**src/rtl/polar_decoder.sv**
```systemverilog
// Hard-decision polar decoder.
// A received codeword is loaded into a work register and one butterfly stage
// of the inverse polar transform is applied per clock. The information bits are
// then presented, together with a flag that is set when any frozen position
// decoded to one. Valid/ready handshakes sit on both sides.
module polar_decoder #(
  parameter int             N         = 8,
  parameter int             K         = 4,
  parameter logic [N-1:0]   INFO_MASK = 8'b1110_1000,
  parameter int             LOG2N     = 3
) (
  input  logic         clk,
  input  logic         rst,
  input  logic         in_valid,
  output logic         in_ready,
  input  logic [N-1:0] data_in,
  output logic         out_valid,
  input  logic         out_ready,
  output logic [K-1:0] data_out,
  output logic         frozen_err
);

  localparam int SW = (LOG2N > 1) ? $clog2(LOG2N) : 1;

  // Number of set bits in the information mask.
  function automatic int count_ones(input logic [N-1:0] m);
    int c;
    c = 0;
    for (int i = 0; i < N; i++) begin
      if (m[i]) c++;
    end
    return c;
  endfunction

  // Bit position of the idx-th lowest set bit of the mask.
  function automatic int info_pos(input logic [N-1:0] m, input int idx);
    int c;
    int p;
    c = 0;
    p = 0;
    for (int i = 0; i < N; i++) begin
      if (m[i]) begin
        if (c == idx) p = i;
        c++;
      end
    end
    return p;
  endfunction

  if ((N < 2) || (LOG2N != $clog2(N)) || ((1 << LOG2N) != N)) begin : g_bad_size
    $error("polar_decoder: N must be a power of two >= 2 and LOG2N = log2(N)");
  end

  if (K != count_ones(INFO_MASK)) begin : g_bad_k
    $error("polar_decoder: K must equal the number of ones in INFO_MASK");
  end

  typedef enum logic [1:0] {
    IDLE = 2'd0,
    RUN  = 2'd1,
    DONE = 2'd2
  } state_t;

  state_t          state_q, state_d;
  logic [N-1:0]    u_q, u_d;
  logic [SW-1:0]   stage_q, stage_d;
  logic [N-1:0]    bf [LOG2N];

  // Result of each butterfly stage applied to the current work register.
  // Partner index i|span equals i+span whenever bit s of i is clear.
  always_comb begin
    for (int s = 0; s < LOG2N; s++) begin
      for (int i = 0; i < N; i++) begin
        if (((i >> s) & 1) == 0) begin
          bf[s][i] = u_q[i] ^ u_q[i | (1 << s)];
        end else begin
          bf[s][i] = u_q[i];
        end
      end
    end
  end

  // Next-state logic: accept, step through the stages, hold the result.
  always_comb begin
    state_d = state_q;
    u_d     = u_q;
    stage_d = stage_q;
    case (state_q)
      IDLE: begin
        if (in_valid) begin
          u_d     = data_in;
          stage_d = '0;
          state_d = RUN;
        end
      end
      RUN: begin
        if (int'(stage_q) >= LOG2N) begin
          // Unreachable stage value: abandon the frame.
          stage_d = '0;
          state_d = IDLE;
        end else begin
          for (int s = 0; s < LOG2N; s++) begin
            if (int'(stage_q) == s) u_d = bf[s];
          end
          stage_d = stage_q + 1'b1;
          if (int'(stage_q) == LOG2N - 1) state_d = DONE;
        end
      end
      DONE: begin
        if (out_ready) state_d = IDLE;
      end
      default: begin
        state_d = IDLE;
      end
    endcase
  end

  // State, work register and stage counter; cleared asynchronously.
  always_ff @(posedge clk or negedge rst) begin
    if (!rst) begin
      state_q <= IDLE;
      u_q     <= '0;
      stage_q <= '0;
    end else begin
      state_q <= state_d;
      u_q     <= u_d;
      stage_q <= stage_d;
    end
  end

  assign in_ready  = (state_q == IDLE);
  assign out_valid = (state_q == DONE);

  // Gather information bits in ascending position order.
  for (genvar m = 0; m < K; m++) begin : g_info
    assign data_out[m] = u_q[info_pos(INFO_MASK, m)];
  end

  assign frozen_err = |(u_q & ~INFO_MASK);

endmodule

```
**config.mk**
```make
export PLATFORM = asap7
export DESIGN_NAME = polar_decoder
export DESIGN_NICKNAME = d
export VERILOG_FILES = /design/src/rtl/polar_decoder.sv
export SDC_FILE = /design/constraint.sdc
export NUM_CORES = 1
export LEC_CHECK = 0
export BUFFER_PORTS_ARGS = -buffer_cell BUFx2_ASAP7_75t_R
export CAP_MARGIN = 5
export CELL_PAD_IN_SITES_DETAIL_PLACEMENT = 0
export CELL_PAD_IN_SITES_GLOBAL_PLACEMENT = 2
export CORE_ASPECT_RATIO = 0.5
export CORE_MARGIN = 2.5
export CORE_UTILIZATION = 38
export CORNER = TC
export CTS_CLUSTER_SIZE = 8
export DETAILED_ROUTE_END_ITERATION = 10
export PLACE_DENSITY = 0.87
export SLEW_MARGIN = 20
export SYNTH_ARGS = -nofsm -noshare
export SYNTH_HDL_FRONTEND = slang
export SYNTH_SLANG_ARGS = --single-unit
```
**constraint.sdc**
```tcl
# times in ps, capacitances in fF
create_clock -name clk -period 470 [get_ports clk]
set_input_delay 94 -clock clk [delete_from_list [all_inputs] [get_ports clk]]
set_output_delay 94 -clock clk [all_outputs]
set_load 1 [all_outputs]
```
=== After elaboration in Yosys (flattened, before gate mapping) ===
Cells that the tools add are included.

* Output and inout port bits: 7
* Input bits: 12
* Register bits: 12
* Logic and storage cells: 71

* $add $sub $neg: 1
* Order comparisons: 1
* Multiplexer cells: 14
* Equality and inequality tests: 18
* Bitwise gates (word level): 13
* Reduce and logical (&&, ||, !) cells: 14

{| class="wikitable"
|+ Operators by type and width
! cell !! count
|-
| $mux W8 || 4
|-
| $pmux W8 S2 || 1
|-
| $ne A3 B3 Y1 const B || 5
|-
| $reduce_and A5 Y1 || 3
|-
| $ne A2 B2 Y1 const B || 7
|-
| $mux W2 || 6
|-
| $reduce_and A4 Y1 || 3
|-
| $xor A1 B1 Y1 || 12
|-
| $mux W7 || 1
|-
| $eq A2 B2 Y1 const B || 3
|-
| $pmux W2 S3 || 1
|-
| $reduce_and A3 Y1 || 2
|-
| $reduce_and A6 Y1 || 1
|-
| $logic_not A2 Y1 || 2
|-
| $ne A4 B4 Y1 const B || 1
|-
| $pmux W2 S2 || 1
|-
| $reduce_or A4 Y1 || 1
|-
| $add A2 B1 Y2 const B || 1
|-
| $eq A2 B1 Y1 const B || 1
|-
| $ge A2 B2 Y1 const B || 1
|-
| $ne A2 B1 Y1 const B || 1
|-
| $reduce_and A2 Y1 || 1
|-
| $reduce_bool A2 Y1 || 1
|-
| $not A1 Y1 || 1
|}

=== Depth between registers and ports, before layout ===
Gate-level depths: netlist of run 1.

* Depth after elaboration: 6
* Gate-level depth with buffers: 7
* Depth with buffers taken out: 5

=== Worst setup path before layout of run 1 ===
OpenSTA, ideal clock, no wires.

* Kind: reg-to-output
* From: register state_q[1]
* To: output in_ready
* Data arrival time: 146.6 ps
* Data required time: 376.0 ps
* Path slack: 229.4 ps
* Stages on the path, launching flop included: 3
* Cells stage by stage: DFFASRHQNx1 > BUFx2 > AND2x2

* Longest elaborated chain between the ends: 1

{| class="wikitable"
|+ Ends and longest elaborated chain
! item !! RTL line !! RTL
|-
| from (decl) || 64 || <nowiki>state_t state_q, state_d;</nowiki>
|-
| from (signal assigned) || 125 || <nowiki>state_q <= state_d;</nowiki>
|-
| $logic_not A2 Y1 || 131 || <nowiki>assign in_ready = (state_q == IDLE);</nowiki>
|-
| to (decl) || 15 || <nowiki>output logic in_ready,</nowiki>
|}

Every way passes these cells.

=== Worst setup path after layout of run 1 ===
* From: register state_q[1]
* To: output out_valid

* Longest elaborated chain between the ends: 1

{| class="wikitable"
|+ Ends and longest elaborated chain
! item !! RTL line !! RTL
|-
| $eq A2 B2 Y1 || 132 || <nowiki>assign out_valid = (state_q == DONE);</nowiki>
|-
| to (decl) || 17 || <nowiki>output logic out_valid,</nowiki>
|}

Every way passes these cells.

==> flow_summary.toml, run 1 <==
[global_routing]
track_usage_pct = 2.984
grt_overflow_total = 0
grt_pass1_wl_um = 494
grt_max_degree = 16
first_global_vias = 981

[cells_and_area]
diodes = 0
drive_above_1_share_pct = 29.20
fin_util_pct = 46.29
fin_cells = 167
area_growth_pct = 13.81
nets = 151

[detailed_routing]
num_vias = 1053
drtPass1Iterations = 3
wl_um = 306
routedWlPerCell_um = 1.832
m2Wirelength_um = 137
dr_wl_m3_um = 123
drc = 0
wl_m4_um = 34
drt-initial-drc-count = 40
ant_nets = 0
via_per_inst = 6.305

[cts]
cts_hold_buffers = 0
cts_sinks = 12
cts_setup_buffers = 0
cts-buffers-inserted = 3
cts-resized-gates = 0
cts-root-buf = "BUFx2"
cts-htree-levels = 1
clk_pin_slew_ps = 22
clockBufferDepth = 2
clock_latency_ps = 41
cts_tree = "done"

[yosys]
synth_compound_area_share_pct = 28.97
ys_ff_latch = 12
synth_warnings = 1
synth_comb_area_leader = "compound AO/OA/AOI/OAI gates"
syn_avg_cell_area_um2 = 0.1230
synth_area_um2 = 14.14
synth_xor_area_share_pct = 5.670
synthDistinctLibCells = 27
synth_ff_type = "DFFASRHQNx1"
yosysSeqAreaShare_pct = 32.16
async_flop_share_pct = 100.0
synthCells = 115
synthSimpleGateAreaFrac_pct = 22.06
synth-adder-area-share_pct = 0

[floorplanning]
dieArea_um2 = 126.9
io_pins = 19
die_h_um = 9.314
rows = 15
initial_core_util_pct = 40.67
core_area_um2 = 34.77
die_width_um = 13.63

[worst_setup_path]
crit_arrival_ps = 224
critPathCaptureType = "primary output"
startpoint_type = "flop"
reg2reg_to = "u_q[6]"
required_ps = 376
rrSetupSlack_ps = 184
worstSetupPathType = "flop to primary output"
r2r-start = "stage_q[0]"
path_max_fanout = 15
reg2reg_depth = 5

[timing]
relSlewSlack_pct = 57.12
period_minus_slack_ps = 318.4
setup_viol = 0
drv_slew = 0
rsz0062_at_grt = "no"
tns_ps = 0
finalHoldViolations = 0
period_share_pct = 67.75
fin_worst_skew_ps = 2.513
worst_slew_pin_slew_ps = 137.2
fmax_mhz = 3140

[placed_design]
hpwl_um = 241
globalplace.congestion = 0.5324
port_buffers = 18
dp_cells = 164

[pwr]
leakage_uw = 0.01016
vdd_drop_max_uv = 2671
powerDensity_mw_per_mm2 = 16360

[run_status]
status = "finished clean"

[worst_hold_path]
worstHoldPathType = "input pin to async pin"

[job]
drv_cap = 0
cell usage in the layout, fill, tap and decap left out, drive strengths merged, types with 4 or more instances in the layout:
master,netlist,final
TIEHI,1,12
AND2,7,7
AO21,21,21
AOI21,6,6
INV,13,13
NOR2,8,8
BUF,10,21
AND3,6,6
NAND2,6,6
DFFASRHQN,12,12
XOR2,4,4
AND4,5,5
OA21,4,4
cells in the mapped netlist (2+ instances only):
cell type | instances | area, um2
AO21x1 | 21 | 1.837
DFFASRHQNx1 | 12 | 4.549
INVx1 | 12 | 0.5249
NOR2x1 | 8 | 0.6998
AND2x2 | 7 | 0.6124
AND3x1 | 6 | 0.5249
AOI21x1 | 6 | 0.6998
BUFx2 | 6 | 0.4374
AND4x1 | 5 | 0.5103
NAND2x1 | 5 | 0.4374
OA21x2 | 4 | 0.4082
XOR2x2 | 4 | 0.6415
AO32x1 | 3 | 0.3499
BUFx6f | 2 | 0.2916
OAI21x1 | 2 | 0.2333
state kept, by name, indices dropped and copies added (netlist names):
name	cells
stage_q	2
state_q	2
u_q	8
worst max path at each step:
stage	startpoint	endpoint	depth (start not counted)
after floorplan	state_q[1]	in_ready	2
after global placement	stage_q[0]	u_q[0]	5
after detailed placement	stage_q[0]	u_q[6]	5
after CTS	state_q[1]	out_valid	2
after global routing	state_q[1]	out_valid	2
final	state_q[1]	out_valid	2
routing by layer:
layer	global-route usage (%)	share of wire, %
M5	1.061	3.9
M6	0	0
M2	7.155	45
M3	4.813	40
M7	0	0
M4	1.675	11
stage by stage:
stage / cell area (um2) / setup WS (ps) / hold slack, ps / total power (uW)
after floorplan: 14.62 / 229.4 / 72.84 / 235.9
after global placement: 15.88 / 187.7 / 80.52 / 248.7
after detailed placement: 15.88 / 187.9 / 79.86 / 248.5
after CTS: 16.10 / 149.6 / 51.01 / 265.0
after global routing: 16.10 / 141.8 / 51.34 / 275.8
final: 16.10 / 151.6 / 51.00 / 263.3
report_power, final:
group	internal (uW)	switching, uW
combinational	89.1	72.0
clock	6.60	9.45
sequential	50.8	35.3
total	146	117
kinds of logic after synthesis:
logic type / after synthesis
AOI/OAI and AO/OA: 40
and+or+nand+nor: 34
buffers and inverters: 23
DFF: 12
xor gates and xnor gates: 5
other: 1
area by class of cell:
class | instances | area [um2]
repair buffers | 18 | 1.312
inverters | 13 | 0.5978
multi-input cells | 79 | 8.019
fillers | 202 | 18.68
flip-flops and latches | 12 | 4.549
well taps | 30 | 0.8748
clock buffers | 3 | 0.2187
tie cells | 12 | 0.5249
worst max-delay path, cell delays in order (launching register included):
cell and delay, ps:
DFFASRHQNx1 117, NOR2x1 36, BUFx2 29
(Power assumes the default switching activity.)
==> inputs of run 2 (changes only) <==
- CORE_UTILIZATION: 38 -> 35
- PLACE_DENSITY: 0.87 -> 0.81
- clock period: 470 -> 310 ps (I/O delays scaled with it)
==> run 2 against run 1 <==
  * Flip-flop and latch count unchanged
  * Final area rose by 2.7%
  * Wire length increased by 9.8%
  * Worst setup slack got worse by 110 ps
  * Sequential power grew 34%
  * Critical endpoint unchanged
==> flow_summary.toml, run 2 (synthesis gave the netlist of run 1 again) <==
[run_status]
status = "finished clean"

[cells_and_area]
area_growth_pct = 16.90
layout_common_cells = "21 x AO21x1, 21 x BUFx2, 12 x INVx1, 12 x DFFASRHQNx1, 12 x TIEHIx1"
finalInstanceArea_um2 = 16.53
fin_cells = 171
top_register = "u_q"
nets = 154
diodes = 0
drive_above_1_share_pct = 31.21
reg_top3 = "u_q x8, stage_q x2, state_q x2"
largest_reg_flops = 8

[cts]
clock_latency_ps = 43
cts_tree = "done"
cts_hold_buffers = 0
clockBufferDepth = 2
cts-resized-gates = 0
cts-root-buf = "BUFx2"
cts_setup_buffers = 0
cts-buffers-inserted = 3
clk_pin_slew_ps = 25
cts-htree-levels = 1
cts_sinks = 12

[pwr]
totalPowerFinal_uw = 422.6
leakage_uw = 0.01082
sequentialPowerShare_pct = 27.2
powerDensity_mw_per_mm2 = 25560
comb_power_share_pct = 63.8
vdd_drop_max_uv = 4041
clkPwrFrac_pct = 8.9
p_sw_uw = 185.0
p_int_uw = 237.6
switching_share_pct = 43.77

[placed_design]
dp_cells = 167
globalplace.congestion = 0.5445
port_buffers = 18
hpwl_um = 269.1
place_area_um2 = 16.14
pre_cts_ws_ps = 70.51

[worst_setup_path]
r2r-start = "state_q[0]"
path_cells = "INVx3 -> NOR2x1 -> BUFx2"
path_max_fanout = 11
crit_arrival_ps = 210
critPathBufInv = 2
slowest_delay_ps = 86
rrSetupSlack_ps = 67
crit_slowest_cell = "DFFASRHQNx1"
reg2reg_to = "u_q[6]"
required_ps = 248
critPathCaptureType = "primary output"
reg2reg_depth = 5
worstSetupPathType = "flop to primary output"
cp_top_family = "flip-flops"
startpoint_type = "flop"

[timing]
rsz0062_at_grt = "no"
setup_viol = 0
fin_worst_skew_ps = 3.121
worst_slew_pin_slew_ps = 97.38
drv_slew = 0
relSlewSlack_pct = 69.57
tns_ps = 0
period_minus_slack_ps = 271.9
period_share_pct = 87.70
setup_ws_ps = 38.13
fmax_mhz = 3678
finalHoldViolations = 0

[global_routing]
grt_pass1_wl_um = 512
track_usage_pct = 3.130
grt_overflow_total = 0
grt_max_degree = 14
first_global_vias = 954

[floorplanning]
initial_core_util_pct = 39.19
die_h_um = 9.495
dieArea_um2 = 132.8
core_area_um2 = 36.09
die_width_um = 13.99
io_pins = 19
rows = 15

[detailed_routing]
ant_nets = 0
wl_um = 336
drt-initial-drc-count = 24
via_per_inst = 6.339
num_vias = 1084
drc = 0
drtPass1Iterations = 3
routedWlPerCell_um = 1.965

[worst_hold_path]
worstHoldPathType = "input pin to async pin"

[job]
drv_cap = 0
==> run 2: cell count changes in the layout (fill, tap and decap cells not counted) <==
cell	previous run	this run
BUFx3	0	3
BUFx8	0	1
==> run 2: area by class of cell <==
class | count | area [um2]
multi-input combinational | 79 | 8.019
sequential | 12 | 4.549
inverter | 13 | 0.5978
timing repair buffer | 21 | 1.575
clock buffer | 4 | 0.3937
fill | 202 | 19.55
tie | 12 | 0.5249
tap | 30 | 0.8748
==> run 2: per-stage QoR <==
| step | hold WS (ps) | utilization (%) |
|---|---|---|
| final | 17.70 | 45.82 |
| after global routing | 16.14 | 45.82 |
| after CTS | 17.16 | 45.82 |
| after detailed placement | 69.32 | 44.73 |
| after global placement | 68.86 | 44.73 |
| after floorplan | 40.84 | - |
==> run 2: how the worst max path moves through the flow <==
stage	slack, ps	end	cells past startpoint	start
finish	38	out_valid	3	state_q[0]
global route	30	out_valid	3	state_q[0]
global placement	74	u_q[4]	5	state_q[0]
CTS	37	out_valid	3	state_q[0]
floorplan	87	u_q[4]	5	state_q[0]
detailed placement	71	u_q[3]	5	state_q[0]
==> run 2: power groups by stage <==
| stage | sequential (uW) | clock, uW | combinational [uW] |
|---|---|---|---|
| 2_1_floorplan | 106 | 0 | 251 |
| 3_5_place_dp | 117 | 0 | 270 |
| 5_1_grt | 118 | 40.1 | 284 |
| 3_3_place_gp | 116 | 0 | 269 |
| 4_1_cts | 115 | 38.5 | 271 |
| 6_report | 115 | 37.7 | 270 |
==> run 2: per-layer routing <==
metal	global-route usage (%)	wire (um)	vias up
M1	-	-	430
M2	7.467	159	595
M3	4.812	129	51
M4	1.953	35	8
M5	1.161	11	0
M6	0	0	0
M7	0	0	-
==> inputs of run 3 (changes only) <==
- SLEW_MARGIN: 20 -> not set
- clock period: 310 -> 253 ps (I/O delays scaled with it)
==> run 3 against run 2 <==
  * Die area stayed put
  * Combinational power is 30% higher
  * Cell count is 1.2% higher
  * Highest routed layer unchanged
  * Global-route usage is 0.085 points higher
  * Via count is 0.37% higher
  * Flip-flop and latch count stayed put
  * Count of clock-buffer cells in the layout is 1 lower
  * Clock power is 20% lower
  * Total power is 22% higher
  * Worst setup slack worse by 30 ps
  * Critical path depth stayed put
  * Largest power group unchanged
  * First-iteration DRC count is 42% lower
==> flow_summary.toml, run 3 (synthesis gave the netlist of run 1 again) <==
[cells_and_area]
area_growth_pct = 18.35
layout_common_cells = "21 x AO21x1, 21 x BUFx2, 12 x INVx1, 12 x DFFASRHQNx1, 12 x TIEHIx1"
nFillCells = 218
top_register = "u_q"
seq_area_um2 = 4.549
multi_input_area_um2 = 8.019
reg_top3 = "u_q x8, stage_q x2, state_q x2"
nets = 157
largest_reg_flops = 8
fin_cells = 173
diodes = 0
finalInstanceArea_um2 = 16.74
drive_above_1_share_pct = 32.17
fin_util_pct = 46.38

[placed_design]
dp_cells = 169
hpwl_um = 272.1
port_buffers = 18
place_area_um2 = 16.43
globalplace.congestion = 0.5476

[cts]
clk_pin_slew_ps = 21
cts-resized-gates = 0
cts-root-buf = "BUFx2"
clock_latency_ps = 41
cts-htree-levels = 1
cts_tree = "done"
cts_sinks = 12
clockBufferDepth = 2
cts-buffers-inserted = 3

[detailed_routing]
drtPass1Iterations = 2
routedWlPerCell_um = 1.954
drc = 0
drt-initial-drc-count = 14
via_per_inst = 6.289
wl_um = 338
ant_nets = 0
num_vias = 1088

[floorplanning]
initial_core_util_pct = 39.19
dieArea_um2 = 132.8
die_h_um = 9.495
io_pins = 19
rows = 15
die_width_um = 13.99
core_area_um2 = 36.09

[timing]
fmax_mhz = 4092
setup_viol = 0
tns_ps = 0
rsz0062_at_grt = "no"
fin_worst_skew_ps = 2.846
relSlewSlack_pct = 77.64
worst_slew_pin_slew_ps = 71.55
period_share_pct = 96.59
period_minus_slack_ps = 244.4
finalHoldViolations = 0
drv_slew = 0

[worst_hold_path]
worstHoldPathType = "input pin to async pin"

[global_routing]
grt_pass1_wl_um = 528
grt_max_degree = 16
first_global_vias = 1003
track_usage_pct = 3.215
grt_overflow_total = 0

[worst_setup_path]
startpoint_type = "flop"
path_max_fanout = 6
required_ps = 202
worstSetupPathType = "flop to primary output"
crit_arrival_ps = 194
critPathCaptureType = "primary output"

[pwr]
vdd_drop_max_uv = 5088
powerDensity_mw_per_mm2 = 30900
leakage_uw = 0.01127
totalPowerFinal_uw = 517.2

[job]
drv_cap = 0

[run_status]
status = "finished clean"
==> run 3: cell count changes in the layout (fill, tap and decap cells not counted) <==
| cell | previous run | this run |
|---|---|---|
| BUFx6f | 0 | 2 |
| BUFx3 | 3 | 4 |
| BUFx8 | 1 | 0 |
==> run 3: metrics by stage <==
stage / hold slack (ps) / setup slack [ps]
after floorplan: 29.44 / 29.62
final: 7.030 / 8.626
after global placement: 57.63 / 28.92
after detailed placement: 57.47 / 28.74
after global routing: 6.597 / 1.100
after CTS: 8.400 / 6.442
==> run 3: path summary, 6_finish.rpt <==
kind,from,endpoint,slack (ps),depth (start not counted)
max in group asynchronous,rst,stage_q[0],227,1
hold reg to reg,u_q[4],u_q[4],82,2
setup / recovery,state_q[1],in_ready,9,3
min in group clk,data_in[7],u_q[7],29,2
hold / removal,rst,u_q[7],7,1
setup reg to reg,stage_q[1],u_q[2],24,6
==> run 3: power by group <==
group / internal, uW / total (uW) / switching [uW]
combinational: 183 / 352 / 169
sequential: 94.3 / 135 / 40.8
clock: 12.3 / 30.2 / 17.9
total: 289 / 517 / 228
==> run 3: cell type report <==
cell class / count / area share, %
multi-input cells: 79 / 47.91
flip-flops and latches: 12 / 27.18
repair buffers: 24 / 11.67
well taps: 30 / 5.226
inverters: 13 / 3.571
tie cells: 12 / 3.136
clock buffers: 3 / 1.307
==> run 3: worst max-delay path, stage by stage (launching register included) <==
cell         delay (ps)
DFFASRHQNx1          77
BUFx3                34
AND2x2               22
BUFx2                19
==> run 3: layer usage <==
metal	track usage, %	vias up	wire (um)
M1	-	435	-
M2	7.406	590	152
M3	5.209	53	134
M4	1.983	10	39
M5	1.193	0	12
M6	0	0	0
M7	0	-	0
==> run 3: what timing repair did <==
action | in CTS | in global routing
setup endpoints to repair | 0 | 1
hold buffers | 0 | 0
setup buffers | 0 | 1
